Note: the PDK is modified. The flow below ran on ASAP7 with modified .lib files, in which the cells' delays, pin capacitances and power were randomly rescaled. The results are therefore not those of the original ASAP7. The other PDK files (.lef, .gds, wire RC) are unchanged.

===== src/rtl/tc_fifo_arbiter.sv =====
// Round-robin scheduler that merges four per-class source FIFOs into one
// downstream FIFO. Each cycle at most one non-empty source is popped. Its word
// is captured one cycle later and pushed downstream two cycles after the pop.
module tc_fifo_arbiter #(
    parameter int unsigned NUM_SRC = 4,
    parameter int unsigned DATA_W  = 12,
    parameter int unsigned BURST   = 2
) (
    input  logic                      clk,
    input  logic                      reset,
    input  logic                      enable,
    input  logic [NUM_SRC-1:0]        src_empty,
    input  logic [NUM_SRC*DATA_W-1:0] src_data,
    output logic [NUM_SRC-1:0]        src_pop,
    input  logic                      dst_almost_full,
    output logic                      dst_push,
    output logic [DATA_W-1:0]         dst_data,
    output logic [1:0]                grant_id,
    output logic                      grant_valid,
    output logic [NUM_SRC*8-1:0]      class_cnt
);

    // Stay on the last class while the burst count is below this value.
    localparam logic [3:0] BurstLim = 4'(BURST - 1);

    logic [1:0]         last_q;
    logic [3:0]         burst_q;
    logic               started_q;  // a real grant has happened since reset
    logic [NUM_SRC-1:0] elig;
    logic               can_issue;
    logic [1:0]         sel;
    logic [1:0]         idx;
    logic               found;
    logic [3:0]         burst_d;

    // Pick the next class and drive the pop in the same cycle.
    always_comb begin
        elig      = ~src_empty;
        can_issue = enable & ~dst_almost_full & ~reset & (elig != '0);
        sel       = last_q;
        burst_d   = burst_q;
        idx       = last_q;
        found     = 1'b0;
        if (started_q && elig[last_q] && (burst_q < BurstLim)) begin
            sel     = last_q;
            burst_d = burst_q + 4'd1;
        end else begin
            // Scan last+1 .. last+4; the final step wraps back onto last itself,
            // so a lone eligible class keeps its grant regardless of the burst.
            for (int unsigned k = 1; k <= NUM_SRC; k++) begin
                idx = last_q + 2'(k);
                if (!found && elig[idx]) begin
                    sel   = idx;
                    found = 1'b1;
                end
            end
            if (!started_q || (sel != last_q)) begin
                burst_d = 4'd0;
            end else if (burst_q != 4'hF) begin
                burst_d = burst_q + 4'd1;
            end
        end
        src_pop = '0;
        if (can_issue) begin
            src_pop[sel] = 1'b1;
        end
    end

    // Scheduler state: last granted class and its consecutive-grant count.
    always_ff @(posedge clk) begin
        if (reset) begin
            last_q    <= 2'd3;
            burst_q   <= 4'd0;
            started_q <= 1'b0;
        end else if (can_issue) begin
            last_q    <= sel;
            burst_q   <= burst_d;
            started_q <= 1'b1;
        end
    end

    // Two-stage pipeline: grant stage, then capture/push and per-class count.
    always_ff @(posedge clk) begin
        if (reset) begin
            grant_valid <= 1'b0;
            grant_id    <= 2'd0;
            dst_push    <= 1'b0;
            dst_data    <= '0;
            class_cnt   <= '0;
        end else begin
            grant_valid <= can_issue;
            if (can_issue) begin
                grant_id <= sel;
            end
            dst_push <= grant_valid;
            if (grant_valid) begin
                dst_data <= src_data[32'(grant_id)*DATA_W +: DATA_W];
                class_cnt[32'(grant_id)*8 +: 8] <= class_cnt[32'(grant_id)*8 +: 8] + 8'd1;
            end
        end
    end

endmodule


===== config.mk =====
export PLATFORM = asap7
export DESIGN_NAME = tc_fifo_arbiter
export DESIGN_NICKNAME = d
export VERILOG_FILES = /design/src/rtl/tc_fifo_arbiter.sv
export SDC_FILE = /design/constraint.sdc
export NUM_CORES = 1
export LEC_CHECK = 0
export ABC_AREA = 1
export BUFFER_PORTS_ARGS = -buffer_cell BUFx2_ASAP7_75t_R
export CAP_MARGIN = 0
export CORE_MARGIN = 1
export CORE_UTILIZATION = 45
export CORNER = TC
export DETAILED_ROUTE_END_ITERATION = 8
export GPL_TIMING_DRIVEN = 1
export PLACE_DENSITY = 0.7
export SYNTH_ARGS = -nofsm -noshare
export SYNTH_HDL_FRONTEND = slang
export SYNTH_SLANG_ARGS = --single-unit
export TC_NLDM_LIB_FILES = /design/modified/asap7sc7p5t_AO_RVT_TT_nldm_211120.lib /design/modified/asap7sc7p5t_INVBUF_RVT_TT_nldm_220122.lib /design/modified/asap7sc7p5t_OA_RVT_TT_nldm_211120.lib /design/modified/asap7sc7p5t_SIMPLE_RVT_TT_nldm_211120.lib /design/modified/asap7sc7p5t_SEQ_RVT_TT_nldm_220123.lib

===== constraint.sdc =====
# times in ps, capacitances in fF
create_clock -name clk -period 435 [get_ports clk]
set_clock_uncertainty 15 [all_clocks]
set_input_delay 43.5 -clock clk [delete_from_list [all_inputs] [get_ports clk]]
set_output_delay 43.5 -clock clk [all_outputs]
set_load 2 [all_outputs]

===== asap7_excerpts/config.mk =====
# Some lines of asap7/config.mk
# A value set with ?= is a default, which the design's own settings replace.
export DONT_USE_CELLS          = *x1p*_ASAP7* *xp*_ASAP7*
export DONT_USE_CELLS          += SDF* ICG*
export MIN_ROUTING_LAYER       ?= M2
export MIN_CLK_ROUTING_LAYER   ?= M4
export MAX_ROUTING_LAYER       ?= M7

===== asap7_excerpts/tech.lef =====
# Some lines of asap7/lef/asap7_tech_1x_201209.lef
LAYER M2
  TYPE ROUTING ;
  DIRECTION HORIZONTAL ;
  WIDTH 0.018 ;
  PITCH 0.045 0.036 ;
END M2
LAYER M3
  TYPE ROUTING ;
  DIRECTION VERTICAL ;
  PITCH 0.036 ;
  WIDTH 0.018 ;
END M3
LAYER M4
  TYPE ROUTING ;
  DIRECTION HORIZONTAL ;
  PITCH 0.048 ;
  WIDTH 0.024 ;
END M4
LAYER M5
  TYPE ROUTING ;
  DIRECTION VERTICAL ;
  PITCH 0.048 ;
  WIDTH 0.024 ;
END M5
LAYER M6
  TYPE ROUTING ;
  DIRECTION HORIZONTAL ;
  PITCH 0.064 ;
  WIDTH 0.032 ;
END M6
LAYER M7
  TYPE ROUTING ;
  DIRECTION VERTICAL ;
  PITCH 0.064 ;
  WIDTH 0.032 ;
  TYPE ROUTING ;
  DIRECTION VERTICAL ;
END M7
# Some lines of asap7/lef/asap7sc7p5t_28_R_1x_220121a.lef
SITE asap7sc7p5t
  CLASS CORE ;
  SIZE 0.054 BY 0.270 ;
END asap7sc7p5t

===== asap7_excerpts/setRC.tcl =====
# Some lines of asap7/setRC.tcl
# Resistance in kohm and capacitance in fF, per um of wire. Final timing uses extracted values instead.
set_layer_rc -layer M2 -resistance 4.62311E-02 -capacitance 1.84542E-01
set_layer_rc -layer M3 -resistance 3.63251E-02 -capacitance 1.53955E-01
set_layer_rc -layer M4 -resistance 2.03083E-02 -capacitance 1.89434E-01
set_layer_rc -layer M5 -resistance 1.93005E-02 -capacitance 1.71593E-01
set_layer_rc -layer M6 -resistance 1.18619E-02 -capacitance 1.76146E-01
set_layer_rc -layer M7 -resistance 1.25311E-02 -capacitance 1.47030E-01
set_wire_rc -signal -resistance 3.23151E-02 -capacitance 1.73323E-01
set_wire_rc -clock -resistance 5.13971E-02 -capacitance 1.44549E-01

===== asap7_excerpts/modified/cells.lib =====
/* Modified .lib (not the original ASAP7 values) */
/* An excerpt, not the whole library; the values are the modified ones that the flow read. Cells:
   for some kinds of gate, the type with the most total area after synthesis of the first run. It
   also covers part of the worst setup path after layout of the first run. Some of that path's arcs
   have their delay table, with only the index points near the path's slews and loads. Further
   tables are examples, with their first few index points only. All files have the units and
   conditions of the first. Other cells, attributes and tables are omitted. */
/* /design/modified/asap7sc7p5t_AO_RVT_TT_nldm_211120.lib (modified) */
library (asap7sc7p5t_AO_RVT_TT_nldm_211120) {
  delay_model : table_lookup;
  capacitive_load_unit (1,ff);
  leakage_power_unit : "1pW";
  time_unit : "1ps";
  voltage_unit : "1V";
  input_threshold_pct_fall : 50;
  input_threshold_pct_rise : 50;
  nom_voltage : 0.7;
  output_threshold_pct_fall : 50;
  output_threshold_pct_rise : 50;
  slew_lower_threshold_pct_fall : 10;
  slew_lower_threshold_pct_rise : 10;
  slew_upper_threshold_pct_fall : 90;
  slew_upper_threshold_pct_rise : 90;
  lu_table_template (delay_template_7x7_x1) {
    variable_1 : input_net_transition;
    variable_2 : total_output_net_capacitance;
  }
  power_lut_template (power_template_7x7_x1) {
    variable_1 : input_transition_time;
    variable_2 : total_output_net_capacitance;
  }
  cell (AOI211x1_ASAP7_75t_R) {
    area : 0.17496;
    pin (Y) {
      direction : output;
      function : "(!A1 * !B * !C) + (!A2 * !B * !C)";
      timing () {
        related_pin : "A1";
        timing_sense : negative_unate;
        timing_type : combinational;
        cell_fall (delay_template_7x7_x1) {
          index_1 ("10, 20");
          index_2 ("0.72, 1.44, 2.88");
          values ( \
            "9.13751, 11.6683, 16.6068", \
            "10.518, 13.0545, 18.0148" \
          );
        }
      }
    }
    pin (A1) {
      direction : input;
      capacitance : 0.878847;
    }
    pin (A2) {
      direction : input;
      capacitance : 0.968412;
    }
    pin (B) {
      direction : input;
      capacitance : 0.942319;
    }
    pin (C) {
      direction : input;
      capacitance : 1.03168;
    }
  }
  cell (AOI21x1_ASAP7_75t_R) {
    area : 0.11664;
    leakage_power () {
      value : 115.533;
    }
    pin (Y) {
      direction : output;
      function : "(!A1 * !B) + (!A2 * !B)";
      internal_power () {
        related_pin : "B";
        when : "(!A1 * !A2)";
        rise_power (power_template_7x7_x1) {
          index_1 ("5, 10");
          index_2 ("0.36, 0.72, 1.44");
          values ( \
            "0.301852, 0.306549, 0.31228", \
            "0.295015, 0.300857, 0.306142" \
          );
        }
      }
    }
    pin (A1) {
      direction : input;
      capacitance : 1.1904;
    }
    pin (A2) {
      direction : input;
      capacitance : 1.03072;
    }
    pin (B) {
      direction : input;
      capacitance : 1.21378;
    }
  }
}
/* /design/modified/asap7sc7p5t_INVBUF_RVT_TT_nldm_220122.lib (modified) */
library (asap7sc7p5t_INVBUF_RVT_TT_nldm_211120) {
  lu_table_template (delay_template_7x7_x1) {
    variable_1 : input_net_transition;
    variable_2 : total_output_net_capacitance;
  }
  cell (BUFx2_ASAP7_75t_R) {
    area : 0.0729;
    leakage_power () {
      value : 90.0412;
    }
    pin (Y) {
      direction : output;
      function : "A";
      timing () {
        related_pin : "A";
        timing_sense : positive_unate;
        timing_type : combinational;
        cell_rise (delay_template_7x7_x1) {
          index_1 ("5, 10, 20");
          index_2 ("1.44, 2.88");
          values ( \
            "9.5979, 11.477", \
            "10.6054, 12.445", \
            "12.4363, 14.2884" \
          );
        }
      }
    }
    pin (A) {
      direction : input;
      capacitance : 0.550307;
    }
  }
  cell (INVx1_ASAP7_75t_R) {
    area : 0.04374;
    leakage_power () {
      value : 37.3459;
    }
    pin (Y) {
      direction : output;
      function : "!A";
    }
    pin (A) {
      direction : input;
      capacitance : 0.539337;
    }
  }
  cell (INVx4_ASAP7_75t_R) {
    area : 0.08748;
    pin (Y) {
      direction : output;
      function : "!A";
      timing () {
        related_pin : "A";
        timing_sense : negative_unate;
        timing_type : combinational;
        cell_fall (delay_template_7x7_x1) {
          index_1 ("40, 80, 160");
          index_2 ("5.76, 11.52, 23.04");
          values ( \
            "9.3987, 13.1713, 18.8947", \
            "12.4449, 17.682, 25.3264", \
            "16.3387, 23.5474, 33.9747" \
          );
        }
      }
    }
    pin (A) {
      direction : input;
      capacitance : 2.03271;
    }
  }
}
/* /design/modified/asap7sc7p5t_OA_RVT_TT_nldm_211120.lib (modified) */
library (asap7sc7p5t_OA_RVT_TT_nldm_211120) {
  lu_table_template (delay_template_7x7_x1) {
    variable_1 : input_net_transition;
    variable_2 : total_output_net_capacitance;
  }
  power_lut_template (power_template_7x7_x1) {
    variable_1 : input_transition_time;
    variable_2 : total_output_net_capacitance;
  }
  cell (OA21x2_ASAP7_75t_R) {
    area : 0.10206;
    leakage_power () {
      value : 170.709;
    }
    pin (Y) {
      direction : output;
      function : "(A1 * B) + (A2 * B)";
      internal_power () {
        related_pin : "B";
        when : "(!A1 * A2)";
        rise_power (power_template_7x7_x1) {
          index_1 ("5, 10");
          index_2 ("1.44, 2.88, 5.76");
          values ( \
            "0.310654, 0.325666, 0.340897", \
            "0.304031, 0.318591, 0.334211" \
          );
        }
      }
    }
    pin (A1) {
      direction : input;
      capacitance : 0.432654;
    }
    pin (A2) {
      direction : input;
      capacitance : 0.456215;
    }
    pin (B) {
      direction : input;
      capacitance : 0.44667;
    }
  }
  cell (OAI21x1_ASAP7_75t_R) {
    area : 0.11664;
    pin (Y) {
      direction : output;
      function : "(!A1 * !A2) + (!B)";
      timing () {
        related_pin : "A2";
        timing_sense : negative_unate;
        timing_type : combinational;
        cell_fall (delay_template_7x7_x1) {
          index_1 ("20, 40");
          index_2 ("2.88, 5.76");
          values ( \
            "12.8537, 18.7591", \
            "15.8224, 22.2484" \
          );
        }
      }
    }
    pin (A1) {
      direction : input;
      capacitance : 0.867672;
    }
    pin (A2) {
      direction : input;
      capacitance : 0.742948;
    }
    pin (B) {
      direction : input;
      capacitance : 0.975538;
    }
  }
}
/* /design/modified/asap7sc7p5t_SIMPLE_RVT_TT_nldm_211120.lib (modified) */
library (asap7sc7p5t_SIMPLE_RVT_TT_nldm_211120) {
  lu_table_template (delay_template_7x7_x1) {
    variable_1 : input_net_transition;
    variable_2 : total_output_net_capacitance;
  }
  cell (AND3x1_ASAP7_75t_R) {
    area : 0.08748;
    leakage_power () {
      value : 83.6308;
    }
    pin (Y) {
      direction : output;
      function : "(A * B * C)";
      timing () {
        related_pin : "A";
        timing_sense : positive_unate;
        timing_type : combinational;
        cell_rise (delay_template_7x7_x1) {
          index_1 ("5, 10");
          index_2 ("0.72, 1.44");
          values ( \
            "18.1797, 21.319", \
            "19.2552, 22.4338" \
          );
        }
      }
    }
    pin (A) {
      direction : input;
      capacitance : 0.489497;
    }
    pin (B) {
      direction : input;
      capacitance : 0.459002;
    }
    pin (C) {
      direction : input;
      capacitance : 0.458401;
    }
  }
  cell (NAND2x1_ASAP7_75t_R) {
    area : 0.08748;
    leakage_power () {
      value : 72.9884;
    }
    pin (Y) {
      direction : output;
      function : "(!A) + (!B)";
    }
    pin (A) {
      direction : input;
      capacitance : 0.891165;
    }
    pin (B) {
      direction : input;
      capacitance : 0.891298;
    }
  }
  cell (NAND2x2_ASAP7_75t_R) {
    area : 0.1458;
    pin (Y) {
      direction : output;
      function : "(!A) + (!B)";
      timing () {
        related_pin : "A";
        timing_sense : negative_unate;
        timing_type : combinational;
        cell_rise (delay_template_7x7_x1) {
          index_1 ("10, 20, 40, 80");
          index_2 ("2.88, 5.76");
          values ( \
            "12.8967, 17.9654", \
            "16.0734, 21.1009", \
            "21.7437, 27.594", \
            "29.8259, 37.7078" \
          );
        }
      }
    }
    pin (A) {
      direction : input;
      capacitance : 1.72985;
    }
    pin (B) {
      direction : input;
      capacitance : 1.83557;
    }
  }
  cell (NOR2x1_ASAP7_75t_R) {
    area : 0.08748;
    leakage_power () {
      value : 64.009;
    }
    pin (Y) {
      direction : output;
      function : "(!A * !B)";
      timing () {
        related_pin : "A";
        timing_sense : negative_unate;
        timing_type : combinational;
        cell_fall (delay_template_7x7_x1) {
          index_1 ("10, 20, 40");
          index_2 ("0.72, 1.44, 2.88");
          values ( \
            "7.75476, 9.58248, 13.1091", \
            "10.1091, 12.1558, 15.7599", \
            "13.4008, 16.2725, 20.7681" \
          );
        }
      }
    }
    pin (A) {
      direction : input;
      capacitance : 1.09148;
    }
    pin (B) {
      direction : input;
      capacitance : 1.10873;
    }
  }
  cell (OR2x2_ASAP7_75t_R) {
    area : 0.08748;
    leakage_power () {
      value : 153.19;
    }
    pin (Y) {
      direction : output;
      function : "(A) + (B)";
      timing () {
        related_pin : "A";
        timing_sense : positive_unate;
        timing_type : combinational;
        cell_rise (delay_template_7x7_x1) {
          index_1 ("5, 10");
          index_2 ("1.44, 2.88, 5.76");
          values ( \
            "13.4569, 15.9106, 20.3001", \
            "14.74, 17.2053, 21.5968" \
          );
        }
      }
    }
    pin (A) {
      direction : input;
      capacitance : 0.57259;
    }
    pin (B) {
      direction : input;
      capacitance : 0.588463;
    }
  }
  cell (XOR2x2_ASAP7_75t_R) {
    area : 0.16038;
    leakage_power () {
      value : 222.544;
    }
    pin (Y) {
      direction : output;
      function : "(A * !B) + (!A * B)";
      timing () {
        related_pin : "A";
        timing_sense : positive_unate;
        timing_type : combinational;
        when : "!B";
        cell_rise (delay_template_7x7_x1) {
          index_1 ("5, 10");
          index_2 ("1.44, 2.88, 5.76");
          values ( \
            "18.1419, 21.2187, 26.4918", \
            "19.0919, 22.1666, 27.4396" \
          );
        }
      }
    }
    pin (A) {
      direction : input;
      capacitance : 0.764295;
    }
    pin (B) {
      direction : input;
      capacitance : 0.806786;
    }
  }
}
/* /design/modified/asap7sc7p5t_SEQ_RVT_TT_nldm_220123.lib (modified) */
library (asap7sc7p5t_SEQ_RVT_TT_nldm_220123) {
  lu_table_template (delay_template_7x7) {
    variable_1 : input_net_transition;
    variable_2 : total_output_net_capacitance;
  }
  power_lut_template (passive_power_template_7x1) {
    variable_1 : input_transition_time;
  }
  cell (DFFHQNx1_ASAP7_75t_R) {
    area : 0.2916;
    leakage_power () {
      value : 170.005;
    }
    pin (QN) {
      direction : output;
      function : "IQN";
      timing () {
        related_pin : "CLK";
        timing_sense : non_unate;
        timing_type : rising_edge;
        cell_rise (delay_template_7x7) {
          index_1 ("10, 20");
          index_2 ("11.52, 23.04, 46.08");
          values ( \
            "72.7926, 106.572, 173.753", \
            "75.2047, 108.987, 176.161" \
          );
        }
      }
    }
    pin (CLK) {
      direction : input;
      capacitance : 0.441504;
      internal_power () {
        when : "(!D * !QN)";
        fall_power (passive_power_template_7x1) {
          index_1 ("5, 10");
          values ( \
            "0.751726, 0.747231" \
          );
        }
      }
    }
    pin (D) {
      direction : input;
      capacitance : 0.519704;
    }
    ff (IQN,IQNN) {
      clocked_on : "CLK";
      next_state : "!D";
    }
  }
}

The following results are with the modified .lib, not the original.
; After elaboration in Yosys (flattened, before gate mapping)
; Cells that the tools add are included.
; W data, S select, Z words.
[word_totals]
reg_bits = 55
inputBits = 56
output_inout_bits = 52
word_cells = 75
[classes]
add_sub_neg = 6
n_mul = 1
order_cmp = 7
eq_ne = 2
shifts = 4
n_mux = 27
n_bitwise = 6
reduce_logical = 14
[ops]
columns = op, count
row1 = $shiftx A48 B7 Y12, 1
row2 = $neg A5 Y34, 1
row3 = $shift A8 B34 Y32 const A, 1
row4 = $shiftx A8 B34 Y32, 1
row5 = $bwmux W32, 1
row6 = $shiftx A32 B6 Y8, 1
row7 = $mux W4, 4
row8 = $lt A2 B3 Y1 const B, 5
row9 = $mux W2, 6
row10 = $mux W1, 11
row11 = $add A8 B1 Y8 const B, 1
row12 = $bmux W1 S2, 4
row13 = $logic_and A1 B1 Y1, 6
row14 = $add A2 B2 Y2 const B, 2
row15 = $add A4 B1 Y4 const B, 1
row16 = $logic_not A1 Y1, 4
row17 = $lt A4 B1 Y1 const B, 1
row18 = $mul A2 B2 Y4 const B, 1
row19 = $ne A4 B4 Y1 const B, 1
row20 = $not A4 Y4, 1
row21 = $reduce_bool A4 Y1, 1
row22 = $and A1 B1 Y1, 3
row23 = $reduce_bool A3 Y1, 1
row24 = $add A2 B1 Y2 const B, 1
row25 = 6 further kinds, 7

; Longest topological paths before layout
; Gate-level depths: netlist of the first run.
[logic_depth]
depth_word = 24
depth_mapped = 12
mapped_depth_nobuf = 11

; Least setup slack after synthesis of the first run
; Ideal clock, no wire load.
[synth_path]
path_kind = flip-flop to output port
start = register last_q[0]
end = output src_pop[0]
arrival_ps = 178.6
required_time_ps = 376.5
slack_ps = 197.9
path_stages_with_launch = 11
n_path_buf = 0
path_cell_list = DFFHQNx1 INVx4 NOR2x1 OAI21x1 NAND2x2 NOR2x1 INVx1 AOI211x1 NOR2x1 INVx1 NOR2x1
[synth_between]
elab_chain_cells = 23
elab_cells_between_ends = 37
classes_between = add/sub (3) / order compare (2) / mux (23) / reduce/logical (9)
[synth_rtl]
columns = element, line_no
row1 = from (decl), 26  ; logic [1:0] last_q;
row2 = from (signal assigned), 76  ; last_q <= sel;
row3 = $add A2 B1 Y2, 51  ; idx = last_q + 2'(k);
row4 = $bmux W1 S2, 52  ; if (!found && elig[idx]) begin
row5 = $mux W1 (implied by the code), 52
row6 = $mux W1, 52
row7 = $mux W1, 44  ; if (started_q && elig[last_q] && (burst_q < BurstLim)) begin
row8 = $logic_not A1 Y1, 52
row9 = $logic_and A1 B1 Y1, 52
row10 = $mux W1, 52
row11 = [... 7 more ...], n/a
row12 = $mux W2, 52
row13 = $mux W2, 44
row14 = $mux W2 *, 44
row15 = $lt A2 B3 Y1 (implied by the code) or $ge A2 B1 Y1 (tied branches), 65  ; src_pop[sel] = 1'b1;
row16 = $logic_and A1 B1 Y1 (implied by the code), 65
row17 = $mux W1 (implied by the code), 65
row18 = $demux W1 S2 *, 65
row19 = $mux W4 *, 64  ; if (can_issue) begin
row20 = to (decl), 14  ; output logic [NUM_SRC-1:0] src_pop,
; Every way passes the cells marked *; elsewhere a longest branch is shown, timed or not. The select of a mux whose other input is x is not followed.

; Final worst setup path of the first run
[layout_path]
start = register last_q[0]
end = output src_pop[1]
; Same word-level chain as after synthesis.

; Cells and area after synthesis of the first run, for the excerpt's cell types
[synth_cell_usage]
columns = cell_type, count, total_area_um2
row1 = DFFHQNx1, 55, 16.038
row2 = AOI21x1, 33, 3.849
row3 = OA21x2, 37, 3.776
row4 = NOR2x1, 38, 3.324
row5 = INVx1, 74, 3.237
row6 = OAI21x1, 20, 2.333
row7 = AOI211x1, 12, 2.100
row8 = NAND2x1, 16, 1.400
row9 = BUFx2, 15, 1.094
row10 = AND3x1, 10, 0.875
row11 = NAND2x2, 4, 0.583
row12 = XOR2x2, 3, 0.481
row13 = OR2x2, 2, 0.175
row14 = INVx4, 1, 0.087
row15 = types not in the excerpt (19), 98, 11.970
row16 = total, 418, 51.322

; Slew, load and delay along the final worst setup path of the first run
; With extracted wires. A load is pins plus wire; the timer also models wire resistance, so a delay can differ from the table's value at that load.
[layout_launch]
path_kind = flip-flop to output port
launch_clk_at_ps = 32.6
[layout_path_arcs]
columns = cell_type, pins, edges, input_wire_delay_ps, input_transition_ps, load_cap_fF, cell_delay_ps
row1 = DFFHQNx1, CLK -> QN, rise -> rise, 0.0, 17.2, 16.14, 86.2
row2 = INVx4, A -> Y, rise -> fall, 4.1, 117.0, 10.15, 18.2
row3 = NOR2x1, B -> Y, fall -> rise, 1.4, 25.7, 2.33, 15.4
row4 = OAI21x1, A2 -> Y, rise -> fall, 0.1, 20.7, 3.65, 14.4
row5 = NAND2x2, A -> Y, fall -> rise, 0.4, 22.8, 4.31, 19.3
row6 = NOR2x1, A -> Y, rise -> fall, 0.3, 23.9, 1.51, 13.1
row7 = INVx1, A -> Y, fall -> rise, 0.0, 13.6, 2.12, 8.4
row8 = AOI211x1, A1 -> Y, rise -> fall, 0.1, 12.1, 2.14, 14.3
row9 = NOR2x1, B -> Y, fall -> rise, 0.2, 22.4, 2.79, 16.2
row10 = INVx1, A -> Y, rise -> fall, 0.1, 22.8, 2.34, 9.2
row11 = NOR2x1, B -> Y, fall -> rise, 0.2, 11.5, 0.60, 7.1
row12 = BUFx2, A -> Y, rise -> rise, 0.0, 8.8, 2.20, 11.3
[layout_path_end]
arrival_ps = 272.9
required_time_ps = 376.5
slack_ps = 103.6

The following results are with the modified .lib, not the original.
==> metrics.csv, run 1 <==
metric;value;unit
# setup viols final;0;
Avg Inst Size Synth;0.123;sq um
largest net degree at the start of global routing;32;
Starting Density;0.458;
DRT M2 WL;423;um
Worst VDD drop;2230;uV
WHS;21.4;ps
Cell Area, Synth;51.3;sq um
die area;161;sq um
Leak;42.9;nW
Fmax;3020;MHz
cts hold-fix bufs;0;
grt total ovfl;0;
Initial DRC Count;76;
max-cap viol count;0;
CTS max path bufs;2;
vias per cell;6.77;
CP Launch Type;flip-flop;
Synth top cells by count;INVx1 (74), DFFHQNx1 (55), NOR2x1 (38);
Final Max Tran Viols;0;
CP max FO;14;
Clk Latency, worst-skew pair;33;ps
drt total wl;1150;um
total track usage;0.0877;
Post-route DRC;0;
Synth cell types;33;
worst slew pin tran;134;ps
Layout fillers;620;
FF+latch area;16.0;sq um
first-pass GRT wire length;1850;um
antenna diode count;0;
number of buffers created by CTS;5;
M3 wire length;561;um
Setup CP Type;flip-flop to output port;
CTS tree;built;
Root Buffer;BUFx4;
Synth Instances;418;
fin crit period;331;ps
CP Data Arrival Time;273;ps
Worst slew margin;0.580;
period utilization;0.762;
die height;12.7;um
Layout area overhead;17.1;%
vias in the first global route;3877;
Placer Congestion;0.544;
Routed Antenna Nets;0;
leading post-synthesis cells by cell area;DFFHQNx1 (31%), AOI21x1 (7.5%), OA21x2 (7.4%);
post-synthesis sequential area ratio;0.313;
clock-pin slew on the worst setup and hold paths;17;ps
footprint of the multi-input gates;29.5;sq um
cts repair resizes;0;
Hold WC Path Type;primary input to flip-flop;
Via Count;3994;
Port Buffers;107;
Yosys top cell area share;0.313;
Final Hold Vio Count;0;
count leader, synth;INVx1;
register bit total from synthesis;55;
Core ar.;112;sq um
row count;39;
Die X;12.7;um
routed wl M4;103;um
Synth async-reset ratio;0;
syn_nets;474;
CP Capture Type;output port;
first drt pass iteration count;4;
cell taking the most area after synthesis;DFFHQNx1;
fraction of layout cells with a size suffix above 1;0.348;
Power Dens Cells;6380;nW/um^2
unrepaired setup endpoints after global routing;false;
Layout Nets;567;
Setup TNS Final;0;ps
Sinks on Clock Net;55;
Boundary Pins;108;
Post-DP HPWL;855;um
mean routed wirelength per cell;1.94;um
outcome;finished, final reports clean;
postcts setup bufs;0;
H-tree depth;2;
Synth Warn #;1;
critical path required time;377;ps
Main synth FF type;DFFHQNx1;
[per-layer routing]
layer / global-route usage / vias to the layer above / share of wire
M6: 0 / 0 / 0
M4: 0.0258 / 66 / 0.090
M5: 0.0314 / 0 / 0.051
M7: 0 / - / 0
M1: - / 1592 / -
M2: 0.191 / 2107 / 0.37
M3: 0.180 / 229 / 0.49
[flip-flops by register name, summed over array words and instances, names as in the netlist]
register	cells
class_cnt	32
dst_data	12
burst_q	4
grant_id	2
last_q	2
dst_push	1
grant_valid	1
started_q	1
[cell usage in the layout, fill, tap and decap left out, drive strengths merged]
| cell | n |
|---|---|
| BUF | 113 |
| INV | 79 |
| DFFHQN | 55 |
| NOR2 | 43 |
| OA21 | 37 |
| AOI21 | 33 |
| AO21 | 31 |
| OAI21 | 20 |
| NAND2 | 20 |
| AO22 | 13 |
| AOI22 | 12 |
| AOI211 | 12 |
| AO221 | 12 |
| AND3 | 10 |
| AND2 | 8 |
| XOR2 | 4 |
| NOR3 | 2 |
| OR3 | 2 |
| OR2 | 2 |
| OAI22 | 1 |
| NAND3 | 1 |
| AND4 | 1 |
| AOI221 | 1 |
[critical path, stage by stage, from the launching register on]
cell      delay (ps)
DFFHQNx1          86
INVx4             18
NOR2x1            15
OAI21x1           14
NAND2x2           19
NOR2x1            13
INVx1              8
AOI211x1          14
NOR2x1            16
INVx1              9
NOR2x1             7
BUFx2             11
[where the power goes]
group	leakage, nW	switching, W	internal, W
sequential	8.97	0.00000563	0.000204
clock	0.746	0.0000472	0.0000423
combinational	33.2	0.0000395	0.0000447
[final timing paths]
kind	start	depth (start not counted)	slack, ps	endpoint
setup / recovery	last_q[0]	11	104	src_pop[1]
hold / removal	src_data[1]	3	21	dst_data[1]
setup reg to reg	grant_id[0]	8	155	class_cnt[6]
hold reg to reg	burst_q[3]	1	25	burst_q[3]
[stage by stage]
stage	instance area [sq um]	util	total power (W)	setup WS [ps]	cells
after floorplan	51.3	-	0.000284	198	418
after global placement	59.2	0.529	0.000301	147	582
after detailed placement	59.2	0.529	0.000301	143	582
after CTS	60.1	0.537	0.000387	105	590
after global routing	60.1	0.537	0.000394	88.1	590
final	60.1	0.537	0.000384	104	590
[cell type report]
class,count,share of cell area
clock buffer,6,0.0119
clock inverter,2,0.00291
inverter,77,0.0594
multi-input combinational,265,0.491
sequential,55,0.267
tap,78,0.0378
timing repair buffer,107,0.130
[cells by family (layout without fill, tap and decap cells)]
group / Yosys count / in the layout / synth area share
flops: 55 / 55 / 0.313
compound gates: 172 / 172 / 0.396
simple gates: 89 / 89 / 0.166
xor+xnor: 4 / 4 / 0.0128
buf+inv: 98 / 192 / 0.112
Note: power is estimated with default switching activity, not from simulation.
==> inputs of run 2 (changes only) <==
- clock period: 435 -> 310 ps (I/O delays scaled with it)
The following results are with the modified .lib, not the original.
==> run 2 against run 1 <==
  * First-iteration DRC count is 38% lower
  * Critical path depth stayed put
  * Highest routed layer unchanged
  * Power is 40% higher
==> metrics.csv, run 2 (synthesized netlist as in run 1, its figures left out) <==
metric;value;unit;change
Post-route DRC;0;;unchanged
postcts setup bufs;0;;unchanged
Routed Antenna Nets;0;;unchanged
die area;161;sq um;unchanged
Power Dens Cells;8890;nW/um^2;+39%
Layout Nets;572;;+0.88%
Hold WC Path Type;primary input to flip-flop;;
cts hold-fix bufs;0;;unchanged
grt total ovfl;0;;unchanged
Root Buffer;BUFx4;;
Reg2Reg Setup Slack;68;ps;-86 ps
Boundary Pins;108;;unchanged
CTS tree;built;;
Worst slew margin;0.757;;+0.177
crit path from;last_q[0];;
outcome;finished, final reports clean;;
Initial DRC Count;47;;-38%
Post-DP HPWL;861;um;+0.76%
max-cap viol count;0;;unchanged
number of buffers created by CTS;5;;unchanged
total track usage;0.0848;;-0.00291
worst r2r dst;class_cnt[30];;
unrepaired setup endpoints after global routing;false;;
Leak;43.4;nW;+1.1%
Layout area overhead;17.9;%;
Via Count;3927;;-1.7%
commonest cells after routing, fill and taps aside;BUFx2 (107), INVx1 (75), DFFHQNx1 (55), NOR2x1 (38), OA21x2 (37);;
drt total wl;1130;um;-1.8%
critical path required time;264;ps;-112 ps
H-tree depth;2;;unchanged
first drt pass iteration count;3;;-1
antenna diode count;0;;unchanged
Core Util, Final;0.540;;+0.00352
fin crit period;293;ps;
Die X;12.7;um;unchanged
Port Buffers;107;;unchanged
cts repair resizes;0;;unchanged
clock-pin slew on the worst setup and hold paths;19;ps;about the same
first-pass GRT wire length;1800;um;-2.8%
Fmax;3410;MHz;
commonest non-fill, non-tap cell in the layout;BUFx2;;
number of flip-flops in the largest register;32;;unchanged
Starting Density;0.458;;unchanged
row count;39;;unchanged
WHS;7.51;ps;-13.9 ps
vias per cell;6.60;;-2.5%
largest net degree at the start of global routing;31;;-3.1%
vias in the first global route;3798;;-2.0%
CTS max path bufs;2;;unchanged
Placer Congestion;0.540;;-0.75%
CP Data Arrival Time;247;ps;-26 ps
hold path start;src_data[11];;
mean routed wirelength per cell;1.89;um;-2.7%
worst slew pin tran;77.7;ps;-56.7 ps
Setup TNS Final;0;ps;unchanged
Biggest register;class_cnt;;
CP max FO;10;;-4
Final Max Tran Viols;0;;unchanged
Hold Path Cell Cnt;3;;unchanged
period utilization;0.945;;
Core ar.;112;sq um;unchanged
reg2reg start;grant_id[0];;
CP Capture Type;output port;;
Sinks on Clock Net;55;;unchanged
CP Launch Type;flip-flop;;
largest registers;class_cnt x32, dst_data x12, burst_q x4;;
Clk Latency, worst-skew pair;33;ps;about the same
# setup viols final;0;;unchanged
fraction of layout cells with a size suffix above 1;0.352;;+0.00437
Setup CP Type;flip-flop to output port;;
Reg2Reg Depth;8;;unchanged
Worst VDD drop;3110;uV;+39%
die height;12.7;um;unchanged
Final Hold Vio Count;0;;unchanged
Worst Setup EP;src_pop[1];;
-- run 2: changes by cell type in the layout (fill, tap and decap cells not counted), sizes merged --
| cell | previous run | this run |
|---|---|---|
| BUF | 113 | 118 |
-- run 2: critical path: stages (launching register included) --
cell      delay [ps]
DFFHQNx1          69
INVx4             15
NOR2x1            14
OAI21x1           14
NAND2x2           19
NOR2x1            13
INVx1              8
AOI211x1          14
NOR2x1            16
INVx1              9
NOR2x1             7
BUFx2             11
-- run 2: metrics by stage --
| step | cell area [sq um] | cells | setup WS, ps | total power [W] |
|---|---|---|---|---|
| 6_report | 60.5 | 595 | 17.0 | 0.000538 |
| 3_3_place_gp | 59.7 | 587 | 58.1 | 0.000424 |
| 5_1_grt | 60.5 | 595 | 2.98 | 0.000551 |
| 3_5_place_dp | 59.7 | 587 | 52.5 | 0.000425 |
| 4_1_cts | 60.5 | 595 | 16.6 | 0.000541 |
| 2_1_floorplan | 51.3 | 418 | 85.4 | 0.000399 |
-- run 2: power by group --
part / internal [W] / switching, W / leakage, nW / total [W]
Sequential: 0.000287 / 0.00000581 / 8.97 / 0.000293
Clock: 0.0000582 / 0.0000654 / 0.690 / 0.000124
Combinational: 0.0000641 / 0.0000574 / 33.7 / 0.000122
-- run 2: cell type report --
class | instances | area [sq um]
fillers | 607 | 51.5
multi-input cells | 265 | 29.5
flip-flops and latches | 55 | 16.0
repair buffers | 112 | 8.24
inverters | 77 | 3.57
well taps | 78 | 2.27
clock buffers | 6 | 0.714
clock inverters | 2 | 0.131
-- run 2: routing by layer --
layer,GRT usage,share of wire,wire length (um),vias to the layer above
M6,0,0,0,0
M4,0.0245,0.092,104,65
M5,0.0253,0.046,52,0
M2,0.193,0.38,430,2046
M7,0,0,0,-
M3,0.171,0.48,538,214
M1,-,-,-,1602
-- run 2: worst min path at each step --
stage | slack (ps) | to
floorplan | 23 | burst_q[3]
global placement | 24 | burst_q[3]
detailed placement | 26 | burst_q[3]
CTS | 8 | dst_data[11]
global route | 8 | dst_data[2]
finish | 8 | dst_data[11]
==> inputs of run 3 (changes only) <==
- BUFFER_PORTS_ARGS: -buffer_cell BUFx2_ASAP7_75t_R -> default
- CELL_PAD_IN_SITES_DETAIL_PLACEMENT: default -> 2
- CELL_PAD_IN_SITES_GLOBAL_PLACEMENT: default -> 2
- CORE_UTILIZATION: 45 -> 39
- DONT_BUFFER_PORTS: default -> 1
- PLACE_DENSITY: 0.7 -> 0.8
- RECOVER_POWER: default -> 25
The following results are with the modified .lib, not the original.
==> run 3 against run 2 <==
  * Sequential cell count is the same
  * Worst setup slack gained 10 ps
  * Clock power shrank 6%
  * Register-to-register slack is essentially flat
  * Sequential share of layout area grew 3.0 points
  * First-iteration DRC count grew 30%
  * Maximum frequency grew 3.6%
  * Utilization shrank 12 points
  * Via count shrank 4.9%
  * Non-clock buffer count shrank 89
  * Cell count shrank 14%
  * Largest cell class unchanged
==> metrics.csv, run 3 (synthesized netlist as in run 1, its figures left out) <==
metric;value;unit;change
Psw;0.000132;W;+2.4%
Post-route DRC;0;;unchanged
Seq pwr share;0.567;;+0.023
Leak;37.4;nW;-14%
# setup viols final;0;;unchanged
Fmax;3540;MHz;+3.6%
mean routed wirelength per cell;2.49;um;+32%
cts repair resizes;0;;unchanged
Die X;13.5;um;+6.2%
drt total wl;1280;um;+13%
grt total ovfl;0;;unchanged
Hold WC Path Type;primary input to flip-flop;;
Switching Share;0.257;;+0.0178
CP cell instances;INVx1, NAND2x1, AOI22x1, OAI21x1, NOR2x1, INVx1, AOI211x1, NOR2x1, INVx1, NOR2x1;;
Worst VDD drop;2600;uV;-16%
setup ws final;27.3;ps;+10.3 ps
Clk pwr share;0.227;;-0.003
first-pass GRT wire length;1980;um;+10%
worst slew pin tran;79.9;ps;+2.23 ps
first drt pass iteration count;3;;unchanged
Top Family by Delay on Critical Path;flip-flops;;
WHS;2.00;ps;-5.50 ps
fraction of layout cells with a size suffix above 1;0.220;;-0.132
total track usage;0.0864;;+0.00155
design internal power;0.000381;W;-6.9%
commonest cells after routing, fill and taps aside;INVx1 (74), DFFHQNx1 (55), NOR2x1 (38), OA21x2 (37), AOI21x1 (33);;
Setup TNS Final;0;ps;unchanged
Core Util, Final;0.420;;-0.120
number of flip-flops in the largest register;32;;unchanged
largest registers;class_cnt x32, dst_data x12, burst_q x4;;
Sinks on Clock Net;55;;unchanged
Via Count;3733;;-4.9%
unrepaired setup endpoints after global routing;false;;
Placer Congestion;0.537;;-0.54%
CP Launch Type;flip-flop;;
CP Capture Type;output port;;
CTS tree;built;;
postcts setup bufs;0;;unchanged
Non-Filler Instances;512;;-14%
fin crit period;283;ps;-10.3 ps
Layout fillers;825;;+36%
Initial DRC Count;61;;+30%
largest net degree at the start of global routing;30;;-3.2%
period utilization;0.912;;-0.0331
Layout area overhead;5.85;%;
Hold Path Cell Cnt;2;;-1
vias per cell;7.29;;+10%
outcome;finished, final reports clean;;
critical path required time;264;ps;about the same
Layout Nets;483;;-16%
Port Buffers;0;;-100%
Starting Density;0.397;;-0.0610
Post-DP HPWL;946;um;+9.9%
clock-pin slew on the worst setup and hold paths;18;ps;about the same
Boundary Pins;108;;unchanged
Power Dens Cells;9440;nW/um^2;+6.2%
Gate power share;0.206;;-0.020
number of buffers created by CTS;5;;unchanged
Crit. path cell count;10;;-1
Worst slew margin;0.750;;-0.00697
commonest non-fill, non-tap cell in the layout;INVx1;;
die height;13.5;um;+6.2%
Biggest register;class_cnt;;
cts hold-fix bufs;13;;+13
slowest CP cell;DFFHQNx1;;
Reg2Reg Depth;9;;+1
Root Buffer;BUFx4;;
CP Buf/Inv Count;3;;-1
pre-CTS WS;63.0;ps;+10.6 ps
max-cap viol count;0;;unchanged
placed cells;485;;-17%
CTS max path bufs;2;;unchanged
Routed Antenna Nets;0;;unchanged
vias in the first global route;3802;;+0.11%
Core ar.;129;sq um;+15%
Crit path largest cell delay;65;ps;-4 ps
H-tree depth;2;;unchanged
Final Hold Vio Count;0;;unchanged
Clk Latency, worst-skew pair;35;ps;+2 ps
Final Max Tran Viols;0;;unchanged
antenna diode count;0;;unchanged
CP max FO;9;;-1
row count;42;;+7.7%
CP Data Arrival Time;237;ps;-10 ps
Setup CP Type;flip-flop to output port;;
die area;181;sq um;+13%
[run 3: changes by cell type in the layout (fill, tap and decap cells not counted), sizes merged]
cell,delta
CKINVDC,+1
BUF,-90
[run 3: area by class of cell]
class,count,area [sq um],share of cell area
Clock buffer,5,0.510,0.00939
Clock inverter,3,0.481,0.00886
Inverter,77,3.57,0.0658
Multi-Input combinational cell,265,29.5,0.544
Sequential cell,55,16.0,0.295
Tap cell,84,2.45,0.0451
Timing Repair Buffer,23,1.74,0.0319
[run 3: stage by stage]
| stage | cell area, sq um | total power [W] |
|---|---|---|
| after global routing | 54.3 | 0.000527 |
| final | 54.3 | 0.000513 |
| after CTS | 53.9 | 0.000516 |
| after detailed placement | 51.9 | 0.000401 |
| after floorplan | 51.3 | 0.000399 |
| after global placement | 51.9 | 0.000399 |
[run 3: path summary, 6_finish.rpt]
path | to | startpoint | slack, ps
worst min register to register | burst_q[3] | burst_q[3] | 25
worst min-delay path | dst_data[9] | src_data[21] | 2
worst max register to register | class_cnt[30] | grant_id[0] | 68
worst max-delay path | src_pop[1] | last_q[1] | 27
[run 3: worst reg2reg max path, stage by stage, from the launching register on]
cell	delay, ps
DFFHQNx1	38
BUFx3	22
INVx5	15
NOR2x2	38
AOI22x1	15
AOI22x1	15
INVx1	11
OR2x2	26
XOR2x1	29
AOI21x1	10
[run 3: power by group through the flow]
stage | combinational [W] | sequential [W] | clock (W)
final | 0.000106 | 0.000291 | 0.000116
after global routing | 0.000111 | 0.000291 | 0.000124
after CTS | 0.000105 | 0.000291 | 0.000119
after detailed placement | 0.0000994 | 0.000301 | 0
after global placement | 0.0000984 | 0.000301 | 0
after floorplan | 0.0000983 | 0.000300 | 0
[run 3: per-layer routing]
layer / vias up / routed length (um) / GRT usage
M7: - / 0 / 0
M6: 0 / 0 / 0
M5: 0 / 68 / 0.0249
M4: 69 / 118 / 0.0367
M3: 200 / 602 / 0.176
M2: 2040 / 487 / 0.183
M1: 1424 / - / -
